$ cat config.mk
export PLATFORM = ihp-sg13g2
export DESIGN_NAME = alu_share_arbiter_flat
export DESIGN_NICKNAME = d
export VERILOG_FILES = /design/src/rtl/alu_pkg.sv /design/src/rtl/alu_share_arbiter_if.sv /design/src/rtl/alu_share_arbiter_rr_grant.sv /design/src/rtl/alu_share_arbiter.sv /design/src/flat_wrapper.sv
export SDC_FILE = /design/constraint.sdc
export NUM_CORES = 1
export LEC_CHECK = 0
export BUFFER_PORTS_ARGS = -buffer_cell sg13g2_buf_2
export CORE_MARGIN = 20
export CORE_UTILIZATION = 38
export CTS_CLUSTER_SIZE = 7
export DETAILED_ROUTE_END_ITERATION = 6
export GPL_TIMING_DRIVEN = 0
export PLACE_DENSITY_LB_ADDON = 0.12
export SETUP_SLACK_MARGIN = 0.05
export SYNTH_ARGS = -nofsm -noshare
export SYNTH_HDL_FRONTEND = slang
export SYNTH_HIERARCHICAL = 1
export SYNTH_SLANG_ARGS = --single-unit
$ cat constraint.sdc
create_clock -name clk -period 1.7 [get_ports clk]
set_input_delay 0.51 -clock clk [delete_from_list [all_inputs] [get_ports clk]]
set_output_delay 0.51 -clock clk [all_outputs]
set_load 0.005 [all_outputs]
$ cat src/rtl/alu_pkg.sv
// Shared constants and op encodings for the ALU-sharing arbiter.
package alu_pkg;

  localparam int unsigned ALU_WIDTH   = 32;
  localparam int unsigned ALU_SEL_W   = 3;
  localparam int unsigned ALU_NUM_OPS = 8;

  typedef enum logic [ALU_SEL_W-1:0] {
    ALU_AND = 3'd0,
    ALU_OR  = 3'd1,
    ALU_XOR = 3'd2,
    ALU_ADD = 3'd3,
    ALU_SUB = 3'd4,
    ALU_SLT = 3'd5,
    ALU_SLL = 3'd6,
    ALU_SRL = 3'd7
  } alu_op_e;

endpackage

$ cat src/rtl/alu_share_arbiter_if.sv
// Request/response channels of all requesters plus the shared-ALU drive bundle.
interface alu_share_arbiter_if
  import alu_pkg::*;
#(
  parameter int unsigned WIDTH = ALU_WIDTH,
  parameter int unsigned SEL_W = ALU_SEL_W,
  parameter int unsigned NREQ  = 2
);

  logic [NREQ-1:0]       req_valid;
  logic [NREQ*SEL_W-1:0] req_op;
  logic [NREQ*WIDTH-1:0] req_a;
  logic [NREQ*WIDTH-1:0] req_b;
  logic [NREQ-1:0]       req_ready;
  logic [NREQ-1:0]       rsp_valid;
  logic [NREQ-1:0]       rsp_ready;
  logic [NREQ*WIDTH-1:0] rsp_data;
  logic [NREQ-1:0]       rsp_err;
  logic [SEL_W-1:0]      alu_sel;
  logic [WIDTH-1:0]      alu_a;
  logic [WIDTH-1:0]      alu_b;
  logic [WIDTH-1:0]      alu_r;

  // Requesters and the external ALU together form the master side.
  modport master (
    output req_valid, req_op, req_a, req_b, rsp_ready, alu_r,
    input  req_ready, rsp_valid, rsp_data, rsp_err, alu_sel, alu_a, alu_b
  );

  modport slave (
    input  req_valid, req_op, req_a, req_b, rsp_ready, alu_r,
    output req_ready, rsp_valid, rsp_data, rsp_err, alu_sel, alu_a, alu_b
  );

endinterface

$ cat src/rtl/alu_share_arbiter_rr_grant.sv
// Rotating-priority one-hot grant; pointer moves past the last winner.
module alu_share_arbiter_rr_grant #(
  parameter int unsigned NREQ  = 2,
  parameter int unsigned IDX_W = (NREQ > 1) ? $clog2(NREQ) : 1
) (
  input  logic            clk,
  input  logic            rst_n,
  input  logic [NREQ-1:0] elig,
  output logic [NREQ-1:0] grant_c
);

  logic [IDX_W-1:0] ptr;
  logic [IDX_W-1:0] cand;
  logic [IDX_W-1:0] win_idx;
  logic             win_any;
  int unsigned      sum;

  // Search ptr, ptr+1, ... modulo NREQ; first eligible index wins.
  always_comb begin
    grant_c = '0;
    win_idx = '0;
    win_any = 1'b0;
    cand    = '0;
    sum     = 0;
    for (int unsigned o = 0; o < NREQ; o++) begin
      sum  = 32'(ptr) + o;
      sum  = (sum >= NREQ) ? (sum - NREQ) : sum;
      cand = IDX_W'(sum);
      if (!win_any && elig[cand]) begin
        win_any       = 1'b1;
        grant_c[cand] = 1'b1;
        win_idx       = cand;
      end
    end
  end

  always_ff @(posedge clk or negedge rst_n) begin
    if (!rst_n) begin
      ptr <= '0;
    end else if (win_any) begin
      ptr <= (win_idx == IDX_W'(NREQ - 1)) ? '0 : (win_idx + IDX_W'(1));
    end
  end

endmodule

$ cat src/rtl/alu_share_arbiter.sv
// Arbitrates one shared combinational ALU among NREQ requesters, one op per cycle,
// and registers each result into the winner's response slot.
module alu_share_arbiter
  import alu_pkg::*;
#(
  parameter int unsigned WIDTH   = ALU_WIDTH,
  parameter int unsigned SEL_W   = ALU_SEL_W,
  parameter int unsigned NREQ    = 2,
  parameter int unsigned NUM_OPS = ALU_NUM_OPS
) (
  input logic             clk,
  input logic             rst_n,
  alu_share_arbiter_if.slave bus
);

  localparam int unsigned CMP_W = SEL_W + 1;

  logic [NREQ-1:0] elig;
  logic [NREQ-1:0] grant_c;
  logic            op_err_c;

  // A slot that is being drained this cycle may be refilled in the same cycle.
  assign elig          = bus.req_valid & (~bus.rsp_valid | bus.rsp_ready);
  assign bus.req_ready = grant_c;

  alu_share_arbiter_rr_grant #(.NREQ(NREQ)) u_rr_grant (
    .clk     (clk),
    .rst_n   (rst_n),
    .elig    (elig),
    .grant_c (grant_c)
  );

  // Mux the winner onto the ALU; hold everything at zero when idle.
  always_comb begin
    bus.alu_sel = '0;
    bus.alu_a   = '0;
    bus.alu_b   = '0;
    op_err_c    = 1'b0;
    for (int unsigned i = 0; i < NREQ; i++) begin
      if (grant_c[i]) begin
        bus.alu_sel = bus.req_op[i*SEL_W +: SEL_W];
        bus.alu_a   = bus.req_a[i*WIDTH +: WIDTH];
        bus.alu_b   = bus.req_b[i*WIDTH +: WIDTH];
        op_err_c    = CMP_W'(bus.req_op[i*SEL_W +: SEL_W]) >= CMP_W'(NUM_OPS);
      end
    end
  end

  // Illegal ops still capture the ALU result; only the error flag differs.
  always_ff @(posedge clk or negedge rst_n) begin
    if (!rst_n) begin
      bus.rsp_valid <= '0;
      bus.rsp_data  <= '0;
      bus.rsp_err   <= '0;
    end else begin
      for (int unsigned i = 0; i < NREQ; i++) begin
        if (grant_c[i]) begin
          bus.rsp_valid[i]               <= 1'b1;
          bus.rsp_data[i*WIDTH +: WIDTH] <= bus.alu_r;
          bus.rsp_err[i]                 <= op_err_c;
        end else if (bus.rsp_ready[i]) begin
          bus.rsp_valid[i] <= 1'b0;
        end
      end
    end
  end

endmodule

$ cat src/flat_wrapper.sv
// flat-port wrapper written by rule: the top's interface ports become plain ports
module alu_share_arbiter_flat import alu_pkg::*;
#(
  parameter int unsigned WIDTH   = ALU_WIDTH,
  parameter int unsigned SEL_W   = ALU_SEL_W,
  parameter int unsigned NREQ    = 2,
  parameter int unsigned NUM_OPS = ALU_NUM_OPS
)
  (clk, rst_n, bus_req_valid, bus_req_op, bus_req_a, bus_req_b, bus_rsp_ready, bus_alu_r, bus_req_ready, bus_rsp_valid, bus_rsp_data, bus_rsp_err, bus_alu_sel, bus_alu_a, bus_alu_b);
  alu_share_arbiter_if #(.WIDTH(WIDTH), .SEL_W(SEL_W), .NREQ(NREQ)) bus_i ();
  input logic clk;
  input logic rst_n;
  input wire logic [$bits(bus_i.req_valid)-1:0] bus_req_valid;
  input wire logic [$bits(bus_i.req_op)-1:0] bus_req_op;
  input wire logic [$bits(bus_i.req_a)-1:0] bus_req_a;
  input wire logic [$bits(bus_i.req_b)-1:0] bus_req_b;
  input wire logic [$bits(bus_i.rsp_ready)-1:0] bus_rsp_ready;
  input wire logic [$bits(bus_i.alu_r)-1:0] bus_alu_r;
  output wire logic [$bits(bus_i.req_ready)-1:0] bus_req_ready;
  output wire logic [$bits(bus_i.rsp_valid)-1:0] bus_rsp_valid;
  output wire logic [$bits(bus_i.rsp_data)-1:0] bus_rsp_data;
  output wire logic [$bits(bus_i.rsp_err)-1:0] bus_rsp_err;
  output wire logic [$bits(bus_i.alu_sel)-1:0] bus_alu_sel;
  output wire logic [$bits(bus_i.alu_a)-1:0] bus_alu_a;
  output wire logic [$bits(bus_i.alu_b)-1:0] bus_alu_b;
  assign bus_i.req_valid = bus_req_valid;
  assign bus_i.req_op = bus_req_op;
  assign bus_i.req_a = bus_req_a;
  assign bus_i.req_b = bus_req_b;
  assign bus_i.rsp_ready = bus_rsp_ready;
  assign bus_i.alu_r = bus_alu_r;
  assign bus_req_ready = bus_i.req_ready;
  assign bus_rsp_valid = bus_i.rsp_valid;
  assign bus_rsp_data = bus_i.rsp_data;
  assign bus_rsp_err = bus_i.rsp_err;
  assign bus_alu_sel = bus_i.alu_sel;
  assign bus_alu_a = bus_i.alu_a;
  assign bus_alu_b = bus_i.alu_b;
  alu_share_arbiter #(.WIDTH(WIDTH), .SEL_W(SEL_W), .NREQ(NREQ), .NUM_OPS(NUM_OPS)) u_core (.clk(clk), .rst_n(rst_n), .bus(bus_i));
endmodule
Word-level counts from Yosys, hierarchy flattened. Cells that the tools add are included.

Add/sub/neg operators: 4. $lt $le $gt $ge: 6. Multiplexer cells: 27. Bitwise operators: 4. Reduce and logical (&&, ||, !) cells: 6.

Operator list (count): 32-bit two-way mux (4); 1-bit two-way mux (17); 3-bit two-way mux (2); 1-bit by 2-bit less-than comparator with 1-bit output (second input constant) (2); 2-bit two-way mux (2); 2-bit OR (2); 2-bit nonzero test (2); 1-bit logical AND (3); 1-bit by 1-bit adder with 2-bit output (second input constant) (1); 2-bit bitwise AND (1); 1-bit demux with 1-bit select (2); 1-bit >= comparator (second input constant) (2); 1-bit by 2-bit >= comparator with 1-bit output (second input constant) (1); 2-bit >= comparator (second input constant) (1); 2-bit NOT (1); 1-bit subtractor (second input constant) (2); 1-bit adder (second input constant) (1); 1-bit logical NOT (1).

Register bits: 67. Bits of input ports: 172.

Logic depth before layout (Yosys ltp). Gate-level depths: netlist of run 1.

Depth in word-level cells: 11. Depth in mapped cells: 10. Depth with buffers taken out: 6.

Modules after synthesis. The synthesis of run 1 kept the hierarchy.

By module, submodules not included: alu_share_arbiter (times used 1, cells each 364, area an instance 6219.8 um2, sequential area each 3233.3 um2); alu_share_arbiter_rr_grant (times used 1, cells each 7, area an instance 98.0 um2, sequential area each 49.0 um2).

Least setup slack after synthesis of run 1. No wires, ideal clock.

Path type: input to output. Start: input port bus_rsp_ready[0]. End: output port bus_alu_b[10]. Arrival time: 1315 ps. Setup slack: -125 ps. Stages on the path: 10. Cells stage by stage: nand2b_1 -> and2_1 -> inv_1 -> a21oi_1 -> buf_8 -> nand2b_2 -> buf_4 -> buf_8 -> buf_8 -> o21ai_1.

Longest elaborated chain between the ends: 10. Elaborated cells on any way between the ends: 14. Classes of those cells: mux (9); bitwise (3); reduce/logical (2).

Ends and longest elaborated chain: start: declaration (RTL line flat_wrapper.sv:17) `input wire logic [$bits(bus_i.rsp_ready)-1:0] bus_rsp_ready;`; 2-bit OR * (RTL line alu_share_arbiter.sv:23) `assign elig = bus.req_valid & (~bus.rsp_valid | bus.rsp_ready);`; 2-bit bitwise AND * (RTL line alu_share_arbiter.sv:23); net u_core.elig[0] (RTL line alu_share_arbiter.sv:18) `logic [NREQ-1:0] elig;`; 1-bit two-way mux (implied by the code) (2 in a row) (RTL line alu_share_arbiter_rr_grant.sv:29) `if (!win_any && elig[cand]) begin`; 1-bit two-way mux (RTL line alu_share_arbiter_rr_grant.sv:29); 1-bit logical NOT (RTL line alu_share_arbiter_rr_grant.sv:29); 1-bit logical AND (RTL line alu_share_arbiter_rr_grant.sv:29); 2-bit two-way mux * (RTL line alu_share_arbiter_rr_grant.sv:29); net bus_req_ready[0] (RTL line flat_wrapper.sv:19) `output wire logic [$bits(bus_i.req_ready)-1:0] bus_req_ready;`; 32-bit two-way mux * (2 in a row) (RTL line alu_share_arbiter.sv:40) `if (grant_c[i]) begin`; end: declaration (RTL line flat_wrapper.sv:25) `output wire logic [$bits(bus_i.alu_b)-1:0] bus_alu_b;`.

Mark *: on every way through the listed nets, which the timed path passes. The rest lies on a longest branch. The select of a mux whose other input is x is not followed.

Worst setup path in the final report of run 1.
Start: input port bus_rsp_ready[0]. End: output port bus_alu_b[2].

Longest elaborated chain between the ends: 10. Elaborated cells on any way between the ends: 14. Classes of those cells: mux (9); bitwise (3); reduce/logical (2).

Ends and longest elaborated chain (RTL line): 2-bit OR * (alu_share_arbiter.sv:23); 2-bit bitwise AND * (alu_share_arbiter.sv:23); net u_core.elig[0] (alu_share_arbiter.sv:18); 1-bit two-way mux (implied by the code) (2 in a row) (alu_share_arbiter_rr_grant.sv:29); 1-bit two-way mux (alu_share_arbiter_rr_grant.sv:29); 1-bit logical NOT (alu_share_arbiter_rr_grant.sv:29); 1-bit logical AND (alu_share_arbiter_rr_grant.sv:29); 2-bit two-way mux * (alu_share_arbiter_rr_grant.sv:29); 32-bit two-way mux (alu_share_arbiter.sv:40); 32-bit two-way mux * (alu_share_arbiter.sv:40).

Marks and branches as above.

==> metrics.yaml, run 1 <==
status: "finished with violations"
violations: "fanout limit, setup timing"
drt-metal2-wl_um: 11100
wl_per_cell_um: 29.81
r2r_slack_ns: 0.24
cp_data_arrival_time_ns: 1.61
r2r_cells: 10
grt_max_degree: 17
avgViaCountPerCell: 4.950
ioPinCount: 309
hp-start: "u_core/bus.rsp_valid[1]"
maxCapViolations: 0
route.metal3.wl_um: 11430
min_path_cells: 2
end_kind: "output port"
hpwl_um: 19640
place.gp.congestion: 0.7057
wl_metal4_um: 249
synthCells: 371
min_to: "u_core/bus.rsp_valid[1]"
cts_sinks: 67
rsz0062_at_grt: "yes"
max_slew_margin_pct: 89.69
areaGrowthSynthToFinish_pct: 72.17
r2r-end: "u_core/bus.rsp_data[53]"
antenna_found_initial: 0
cts_tree: "done"
yosys.area.top_type: "dfrbpq_1"
grt_pass1_wl_um: 32670
io_buffers: 306
clkTransAtPathRegs_ns: 0.03
drv_fanout: 1
drive_gt1_share_pct: 50.79
yosys_warnings: 5
regArea_mm2: 0.003282
fillCellCount: 783
placed_area_mm2: 0.009368
synth_area_per_cell_um2: 17.03
insertion_delay_ns: 0.33
final_cell_mix: "315 x buf_2, 81 x inv_1, 67 x o21ai_1, 67 x dfrbpq_1, 64 x mux2_1"
rr_startpoint: "u_core/bus.rsp_valid[0]"
postLayoutCoreUtil_pct: 67.79
first_pass_iters: 4
multi_input_area_mm2: 0.002442
period_minus_slack_ns: 2.121
numCtsBuffers: 17
cellLeakagePower_nw: 429.1
overflow: 0
slew_violations: 0
cts_buffer_depth: 2
setup_viol: 67
place_ws_ns: -0.7187
critical_path.max_fanout: 8
synth_area_leaders: "dfrbpq_1 52%, mux2_1 18%, o21ai_1 9.6%"
ant_nets: 0
num_vias: 3782
drt_iter0_drc: 158
p_per_area_mw_per_mm2: 511.9
startpoint_type: "input port"
route.detailed.drc: 0
nWellTaps: 0
crit_required_ns: 1.19
finalNetCount: 925
layout_commonest_cell: "buf_2"
antennaDiodeCount: 0
criticalPathCategory: "in2out"
ys_types: 15
routed_wl_um: 22780
die_w_um: 168.9
syn_area_mm2: 0.006318
final_cells: 764
skew_ns: 0.002586
setup_ws_ns: -0.4211
netlist.area_leader.share_pct: 51.95
max_freq_mhz: 471.5
die-area_mm2: 0.02854
hold_buffers: 0
grt_usage_pct: 10.72
vdd_drop_max_mv: 5.723
fin_tns_setup_ns: -23.52
tightest_slew_ns: 0.2585
num_rows: 33
coreArea_mm2: 0.01605
fin_crit_sh_pct: 124.8
ys_seq_area_share_pct: 51.95
fin_area_mm2: 0.01088
die_y_um: 168.9
htreeDepth: 4
floorplan.initialDensity_pct: 39.37
grt_pass1_vias: 4202
synth-seq-cells: 67
hold_viol: 0
min-delay-path-class: "reg2reg"
cts_root_buffer: "buf_4"
placed_cells_incl_taps: 711
==> worst max-delay path, stage by stage <==
cell and delay (ns):
buf_8 0.05, nand2b_1 0.07, and2_2 0.12, inv_1 0.04, a21oi_2 0.08, buf_8 0.09
nand2b_2 0.05, buf_8 0.08, buf_16 0.07, buf_16 0.07, buf_16 0.07, buf_16 0.07
o21ai_1 0.11, buf_2 0.11
==> kinds of logic after synthesis <==
kind of cell | Yosys count | synth area share, %
simple gates | 77 | 9.190
flops | 67 | 51.95
buf+inv | 93 | 10.45
other cells | 1 | 0.1149
compound gates | 69 | 9.908
mux | 64 | 18.38
==> cell type report <==
type	instances	area share, %
Tie cell	2	0.1334
Multi-Input combinational cell	210	22.45
Timing Repair Buffer	364	34.76
Clock buffer	17	3.603
Buffer	23	4.821
Clock inverter	13	0.6505
Inverter	68	3.403
Sequential cell	67	30.18
==> registers in the layout (all words and copies together), names as in the netlist <==
| name | cells |
|---|---|
| u_core/u_rr_grant/ptr | 1 |
| u_core/bus.rsp_data | 64 |
| u_core/bus.rsp_valid | 2 |
==> how the worst max path moves through the flow <==
| stage | startpoint | endpoint | slack [ns] | cells past startpoint |
|---|---|---|---|---|
| 6_report | bus_rsp_ready[0] | bus_alu_b[2] | -0.42 | 14 |
| 5_1_grt | bus_rsp_ready[1] | bus_alu_b[2] | -0.48 | 13 |
| 4_1_cts | bus_rsp_ready[0] | bus_alu_b[18] | -0.41 | 13 |
| 3_5_place_dp | bus_rsp_ready[0] | bus_alu_b[26] | -0.72 | 13 |
| 3_3_place_gp | bus_rsp_ready[0] | bus_alu_sel[0] | -0.38 | 10 |
| 2_1_floorplan | bus_rsp_ready[0] | bus_alu_b[10] | -0.07 | 10 |
==> stage by stage <==
step                total power, mW  hold WS [ns]
finish                        5.568        0.2994
CTS                           5.574        0.3173
floorplan                     3.302        0.2828
detailed placement            4.133        0.3084
global route                  5.814        0.3253
global placement              4.066        0.2963
==> synth_stat cells <==
library cell   n
nor2_1         1
a21oi_1        2
tielo          1
nand2_1       67
buf_4          1
nand2b_1       5
buf_2         11
and2_1         3
o21ai_1       67
mux2_1        64
nand2b_2       1
inv_1         68
buf_1          8
dfrbpq_1      67
buf_8          5
==> what timing repair did <==
item / 4_1_cts / 5_1_grt
setup buffers: 18 / 7
pin swaps: 10 / 14
cloned: 0 / 0
setup endpoints to repair: 75 / 67
resized for setup: 92 / 12
==> routing by layer <==
layer	track usage [%]	share of wire (%)	vias up
Metal2	24.58	49	1710
Metal3	18.88	50	59
Metal1	-	-	2013
Metal4	0	1.1	0
Metal5	0	0	-
==> power breakdown <==
group	switching, mW	internal [mW]
Clock	0.442	0.731
Sequential	0.133	2.63
Combinational	0.618	1.02
Total	1.19	4.37
Note: power is estimated with default switching activity, not from simulation.
==> run 2: changes to the inputs <==
CORE_UTILIZATION = 45   (was 38)
SYNTH_HIERARCHICAL = not set   (was 1)
clock period = 2.57 ns   (was 1.7 ns; I/O delays follow)
==> metrics.yaml, run 2 <==
startpoint_type: "input port"  # unchanged
p_seq_share_pct: 49.5  # was 49.6%
finalNetCount: 927  # was 925
status: "finished with violations"  # unchanged
p_comb_share_pct: 29.5  # was 29.3%
final_cell_mix: "311 x buf_2, 84 x inv_1, 68 x o21ai_1, 67 x dfrbpq_1, 64 x mux2_1"  # was 315 x buf_2, 81 x inv_1, 67 x o21ai_1, 67 x dfrbpq_1, 64 x mux2_1
fillCellCount: 492  # was 783
critical_path.slowest_cell: "a221oi_1"  # was and2_2
cts_root_buffer: "buf_4"  # unchanged
die_y_um: 158.8  # was 168.9 um
vdd_drop_max_mv: 6.484  # was 5.723 mV
tightest_slew_ns: 0.2530  # was 0.2585 ns
cts_sinks: 67  # unchanged
fin_tns_setup_ns: 0  # was -23.52 ns
avgViaCountPerCell: 5.210  # was 4.950
place.gp.congestion: 0.7299  # was 0.7057
layout_commonest_cell: "buf_2"  # unchanged
p_clk_share_pct: 21.0  # was 21.1%
finalPower_mw: 3.702  # was 5.568 mW
insertion_delay_ns: 0.33  # about the same
path_buf_inv: 7  # was 9
grt_pass1_wl_um: 33110  # was 32670 um
fin_crit_sh_pct: 98.25
coreArea_mm2: 0.01344  # was 0.01605 mm^2
overflow: 0  # unchanged
synth-seq-cells: 67  # unchanged
netlist.area_leader.share_pct: 51.64  # was 51.95%
antenna_found_initial: 0  # unchanged
critical_path.max_fanout: 8  # unchanged
rsz0062_at_grt: "yes"  # unchanged
cp_data_arrival_time_ns: 1.75  # was 1.61 ns
numCtsBuffers: 17  # unchanged
cts_buffer_depth: 2  # unchanged
die_w_um: 158.8  # was 168.9 um
synthTopCellsByCount: "71 x inv_1, 68 x nand2_1, 68 x o21ai_1, 67 x dfrbpq_1, 64 x mux2_1"  # was 68 x inv_1, 67 x dfrbpq_1, 67 x nand2_1, 67 x o21ai_1, 64 x mux2_1
end_kind: "output port"  # unchanged
p_per_area_mw_per_mm2: 342.8  # was 511.9 mW/mm^2
grt_usage_pct: 12.24  # was 10.72%
hold_buffers: 0  # unchanged
ioPinCount: 309  # unchanged
path_cells: "buf_2 > nand2b_2 > a221oi_1 > buf_2 > buf_8 > buf_16 > buf_16 > buf_16 > nand2_2 > o21ai_1 > buf_2"  # was buf_8 > nand2b_1 > and2_2 > inv_1 > a21oi_2 > buf_8 > nand2b_2 > buf_8 > buf_16 > buf_16 > buf_16 > buf_16 > o21ai_1 > buf_2
num_vias: 3991  # was 3782
syn_area_mm2: 0.006356  # was 0.006318 mm^2
largest-register: "u_core.bus.rsp_data"  # was u_core/bus.rsp_data
setup_ws_ns: 0.04503  # was -0.4211 ns
route.detailed.drc: 0  # unchanged
path_delay_family: "buffers and inverters"  # unchanged
yosys_warnings: 1  # was 5
min-delay-path-class: "reg2reg"  # unchanged
areaGrowthSynthToFinish_pct: 69.94  # was 72.17%
criticalPathCategory: "in2out"  # unchanged
drt_iter0_drc: 273  # was 158
yosys.area.top_type: "dfrbpq_1"  # unchanged
hpwl_um: 19910  # was 19640 um
synthCells: 371  # unchanged
cellLeakagePower_nw: 288.4  # was 429.1 nW
ant_nets: 0  # unchanged
grt_max_degree: 17  # unchanged
antennaDiodeCount: 0  # unchanged
reg.largest.list: "u_core.bus.rsp_data: 64 flops, u_core.bus.rsp_valid: 2 flops, u_core.u_rr_grant.ptr: 1 flops"  # was u_core/bus.rsp_data: 64 flops, u_core/bus.rsp_valid: 2 flops, u_core/u_rr_grant/ptr: 1 flops
floorplan.initialDensity_pct: 47.27  # was 39.37%
routed_wl_um: 24190  # was 22780 um
num_rows: 30  # was 33
clkTransAtPathRegs_ns: 0.03  # about the same
cts_tree: "done"  # unchanged
synth_area_leaders: "dfrbpq_1 52%, mux2_1 18%, o21ai_1 9.7%"  # was dfrbpq_1 52%, mux2_1 18%, o21ai_1 9.6%
ys_seq_area_share_pct: 51.64  # was 51.95%
synth.most_common_cell: "inv_1"  # unchanged
synth_area_per_cell_um2: 17.13  # was 17.03 um^2
io_buffers: 306  # unchanged
grt_pass1_vias: 4107  # was 4202
slew_violations: 0  # unchanged
period_minus_slack_ns: 2.525
ys_types: 15  # unchanged
maxCapViolations: 0  # unchanged
largest_reg_flops: 64  # unchanged
violations: "fanout limit"  # was fanout limit, setup timing
postLayoutCoreUtil_pct: 80.34  # was 67.79%
drv_fanout: 1  # unchanged
placed_area_mm2: 0.009379  # was 0.009368 mm^2
place_ws_ns: -0.2917  # was -0.7187 ns
switchingPower_mw: 0.8146  # was 1.193 mW
skew_ns: 0.003953  # was 0.002586 ns
crit_required_ns: 1.80  # was 1.19 ns
wl_per_cell_um: 31.58  # was 29.81 um
htreeDepth: 4  # unchanged
max_slew_margin_pct: 89.91  # was 89.69%
synth_flop_cell: "dfrbpq_1"  # unchanged
setup_viol: 0  # was 67
fin_area_mm2: 0.01080  # was 0.01088 mm^2
max_freq_mhz: 396.0
nWellTaps: 0  # unchanged
critPathMaxStageDelay_ns: 0.14  # was 0.12 ns
first_pass_iters: 4  # unchanged
die-area_mm2: 0.02523  # was 0.02854 mm^2
switching_share_pct: 22.00  # was 21.43%
p_int_mw: 2.887  # was 4.374 mW
hold_viol: 0  # unchanged
drive_gt1_share_pct: 51.83  # was 50.79%
-- run 2: cell types whose count changed after synthesis, moves of 2 or more --
cell,before,now
buf_1,8,2
a21oi_1,2,0
buf_2,11,15
nand2b_1,5,1
buf_8,5,7
a21o_1,0,2
inv_1,68,71
-- run 2: what timing repair did --
item                                    4_1_cts  5_1_grt
setup buffers                                23        1
resized for setup                            42       64
endpoints found under the setup margin       69       72
pin swaps                                     2       14
-- run 2: final timing paths --
kind	start	end	slack [ns]	cells after the start
worst max-delay path	bus_rsp_ready[1]	bus_alu_b[0]	0.05	11
worst min-delay path	u_core.bus.rsp_data[6]	u_core.bus.rsp_data[6]	0.32	1
worst max register to register	u_core.bus.rsp_valid[1]	u_core.bus.rsp_data[52]	0.49	24
worst min register to register	u_core.bus.rsp_data[6]	u_core.bus.rsp_data[6]	0.32	1
max in group asynchronous	rst_n	u_core.bus.rsp_data[53]	1.10	5
min in group asynchronous	rst_n	u_core.bus.rsp_data[5]	0.87	3
-- run 2: logic make-up (layout without fill, tap and decap cells) --
logic type | Yosys count | count (layout) | share of synthesized area [%]
AO/OA/AOI/OAI | 72 | 72 | 10.50
AND/OR/NAND/NOR | 71 | 71 | 8.193
other | 1 | 2 | 0.1142
buffers and inverters | 96 | 490 | 11.28
flip-flops | 67 | 67 | 51.64
multiplexers | 64 | 64 | 18.27
-- run 2: power by group through the flow --
stage,sequential (mW),combinational (mW),clock (mW)
floorplan,1.83,0.367,0
global placement,1.83,0.867,0
detailed placement,1.84,0.909,0
CTS,1.84,0.987,0.791
global route,1.86,1.17,0.828
finish,1.83,1.09,0.778
-- run 2: per-layer routing --
metal	routed length [um]	GRT usage [%]
Metal5	10	0
Metal4	1034	0.1072
Metal3	11740	21.14
Metal2	11410	28.53
-- run 2: worst register-to-register path, stage delays in order, from the launching register on --
cell	delay (ns)
dfrbpq_1	0.20
nand2b_2	0.07
buf_2	0.09
and2_1	0.07
o21ai_1	0.06
buf_1	0.10
buf_1	0.07
buf_1	0.07
buf_1	0.07
buf_1	0.06
buf_1	0.06
buf_1	0.07
buf_1	0.06
buf_1	0.06
buf_1	0.06
buf_1	0.07
buf_1	0.07
buf_1	0.07
buf_1	0.06
buf_1	0.06
buf_1	0.06
buf_1	0.08
buf_8	0.08
buf_8	0.08
mux2_1	0.16
-- run 2: through the flow --
step           cells  hold slack, ns
4_1_cts          764          0.3189
6_report         766          0.3151
3_5_place_dp     711          0.3087
2_1_floorplan    372          0.2854
5_1_grt          766          0.3255
3_3_place_gp     678          0.3000
-- run 2: final cells by class --
cell class	count	area [um^2]	share of cell area, %
timing repair buffer	364	3651	33.80
sequential	67	3282	30.39
multi-input combinational	207	2471	22.88
buffer	25	533.4	4.939
clock buffer	17	391.9	3.628
inverter	71	386.5	3.578
clock inverter	13	70.76	0.6551
tie	2	14.52	0.1344
==> run 3: changes to the inputs <==
==> constraint.sdc (replaced) <==
create_clock -name clk -period 2.57 [get_ports clk]
set_input_delay 0.771 -clock clk [delete_from_list [all_inputs] [get_ports clk]]
set_output_delay 0.771 -clock clk [all_outputs]
set_load 0.05 [all_outputs]
==> metrics.yaml, run 3 (same netlist as run 2, synthesis figures left out) <==
cts_sinks: 67  # unchanged
route.detailed.drc: 0  # unchanged
hold_buffers: 0  # unchanged
max_freq_mhz: 380.5  # was 396.0 MHz
wl_per_cell_um: 35.59  # was 31.58 um
final_cells: 774  # was 766
io_buffers: 306  # unchanged
grt_pass1_vias: 4367  # was 4107
htreeDepth: 4  # unchanged
num_rows: 30  # unchanged
min_to: "u_core.bus.rsp_data[6]"  # unchanged
largest-register: "u_core.bus.rsp_data"  # unchanged
nWellTaps: 0  # unchanged
r2r_cells: 21  # was 24
setup_viol: 17  # was 0
place.gp.congestion: 0.7299  # unchanged
rsz0062_at_grt: "yes"  # unchanged
grt_pass1_wl_um: 36850  # was 33110 um
r2r-end: "u_core.bus.rsp_data[52]"  # unchanged
tightest_slew_ns: 0.2544  # was 0.2530 ns
coreArea_mm2: 0.01344  # unchanged
grt_usage_pct: 13.57  # was 12.24%
violations: "fanout limit, setup timing"  # was fanout limit
numCtsBuffers: 17  # unchanged
placed_cells_incl_taps: 711  # unchanged
drv_fanout: 1  # unchanged
startpoint_type: "input port"  # unchanged
cts_buffer_depth: 2  # unchanged
holdWs_ns: 0.3151  # about the same
critPathMaxStageDelay_ns: 0.18  # was 0.14 ns
grt_max_degree: 17  # unchanged
die_y_um: 158.8  # unchanged
insertion_delay_ns: 0.33  # about the same
path_buf_inv: 7  # unchanged
final_cell_mix: "244 x buf_2, 84 x inv_1, 69 x buf_4, 68 x o21ai_1, 67 x dfrbpq_1"  # was 311 x buf_2, 84 x inv_1, 68 x o21ai_1, 67 x dfrbpq_1, 64 x mux2_1
path_delay_family: "buffers and inverters"  # unchanged
hp-start: "u_core.bus.rsp_data[6]"  # unchanged
finalNetCount: 935  # was 927
fin_crit_sh_pct: 102.3  # was 98.25%
rr_startpoint: "u_core.bus.rsp_valid[0]"  # was u_core.bus.rsp_valid[1]
drt_iter0_drc: 405  # was 273
areaGrowthSynthToFinish_pct: 82.73  # was 69.94%
reg.largest.list: "u_core.bus.rsp_data: 64 flops, u_core.bus.rsp_valid: 2 flops, u_core.u_rr_grant.ptr: 1 flops"  # unchanged
drive_gt1_share_pct: 55.68  # was 51.83%
overflow: 0  # unchanged
clkTransAtPathRegs_ns: 0.03  # about the same
vdd_drop_max_mv: 6.237  # was 6.484 mV
hold_viol: 0  # unchanged
avgViaCountPerCell: 5.625  # was 5.210
finalPower_mw: 4.558  # was 3.702 mW
critical_path.most_common_cell: "buf_8"
largest_reg_flops: 64  # unchanged
setup_ws_ns: -0.05817  # was 0.04503 ns
status: "finished with violations"  # unchanged
layout_commonest_cell: "buf_2"  # unchanged
cellLeakagePower_nw: 266.8  # was 288.4 nW
r2r_slack_ns: 0.44  # was 0.49 ns
critical_path.max_fanout: 8  # unchanged
cts_root_buffer: "buf_4"  # unchanged
cts_tree: "done"  # unchanged
criticalPathCategory: "in2out"  # unchanged
min_path_cells: 1  # unchanged
slew_violations: 0  # unchanged
period_minus_slack_ns: 2.628  # was 2.525 ns
antenna_found_initial: 0  # unchanged
die_w_um: 158.8  # unchanged
maxCapViolations: 0  # unchanged
routed_wl_um: 27550  # was 24190 um
floorplan.initialDensity_pct: 47.27  # unchanged
hpwl_um: 19910  # unchanged
antennaDiodeCount: 0  # unchanged
first_pass_iters: 4  # unchanged
min-delay-path-class: "reg2reg"  # unchanged
max_slew_margin_pct: 89.86  # was 89.91%
end_kind: "output port"  # unchanged
crit_required_ns: 1.80  # about the same
die-area_mm2: 0.02523  # unchanged
cp_data_arrival_time_ns: 1.86  # was 1.75 ns
path_cells: "buf_8 > nand2b_1 > buf_1 > and2_1 > o21ai_1 > buf_4 > buf_16 > buf_8 > buf_8 > o21ai_1 > buf_4"  # was buf_2 > nand2b_2 > a221oi_1 > buf_2 > buf_8 > buf_16 > buf_16 > buf_16 > nand2_2 > o21ai_1 > buf_2
ioPinCount: 309  # unchanged
skew_ns: 0.004283  # was 0.003953 ns
critical_path.slowest_cell: "buf_4"  # was a221oi_1
p_per_area_mw_per_mm2: 392.5  # was 342.8 mW/mm^2
ant_nets: 0  # unchanged
num_vias: 4354  # was 3991
run 3: metrics by stage:
step                setup WS (ns)  instance area [um^2]  setup TNS, ns  util, %
global route              -0.1220                 11610         -4.124    86.38
detailed placement        -0.3618                  9379         -20.15    69.76
global placement        -0.008154                  9139       -0.01473    67.98
CTS                      -0.01005                 11060       -0.02055    82.29
finish                   -0.05817                 11610        -0.4821    86.38
floorplan                  0.1215                  6363              0        -
run 3: worst max path at each step:
stage | slack [ns] | cells after the start | start | endpoint
after floorplan | 0.12 | 7 | bus_rsp_ready[1] | bus_alu_a[0]
after global placement | -0.008 | 9 | bus_rsp_ready[1] | bus_alu_a[15]
after detailed placement | -0.36 | 11 | bus_rsp_ready[1] | bus_alu_a[21]
after CTS | -0.01 | 11 | bus_rsp_ready[1] | bus_alu_b[1]
after global routing | -0.12 | 11 | bus_rsp_ready[1] | bus_alu_b[9]
final | -0.06 | 11 | bus_rsp_ready[1] | bus_alu_a[12]
run 3: what timing repair did:
action / CTS / global route
setup buffers: 25 / 11
gates cloned: 0 / 0
pin swaps: 37 / 21
gates resized for setup: 161 / 60
hold endpoints to repair: 0 / 0
setup endpoints to repair: 69 / 78
run 3: routing by layer:
| metal | vias up | wire (um) | track usage [%] |
|---|---|---|---|
| Metal5 | - | 61 | 0.1659 |
| Metal3 | 280 | 12630 | 21.86 |
| Metal1 | 2027 | - | - |
| Metal2 | 2040 | 12790 | 32.92 |
| Metal4 | 7 | 2068 | 0.6431 |
run 3: layout make-up:
| class | count | area, um^2 |
|---|---|---|
| clock buffer | 17 | 391.9 |
| timing repair buffer | 373 | 4220 |
| multi-input combinational | 207 | 2578 |
| tie | 2 | 14.52 |
| inverter | 71 | 386.5 |
| clock inverter | 13 | 70.76 |
| fill | 394 | 1831 |
| buffer | 24 | 669.5 |
| sequential | 67 | 3282 |
run 3: power by group:
| part | total [mW] | switching, mW | internal, mW |
|---|---|---|---|
| clock | 0.780 | 0.296 | 0.484 |
| combinational | 1.94 | 1.15 | 0.794 |
| sequential | 1.83 | 0.0925 | 1.74 |
| total | 4.56 | 1.54 | 3.02 |
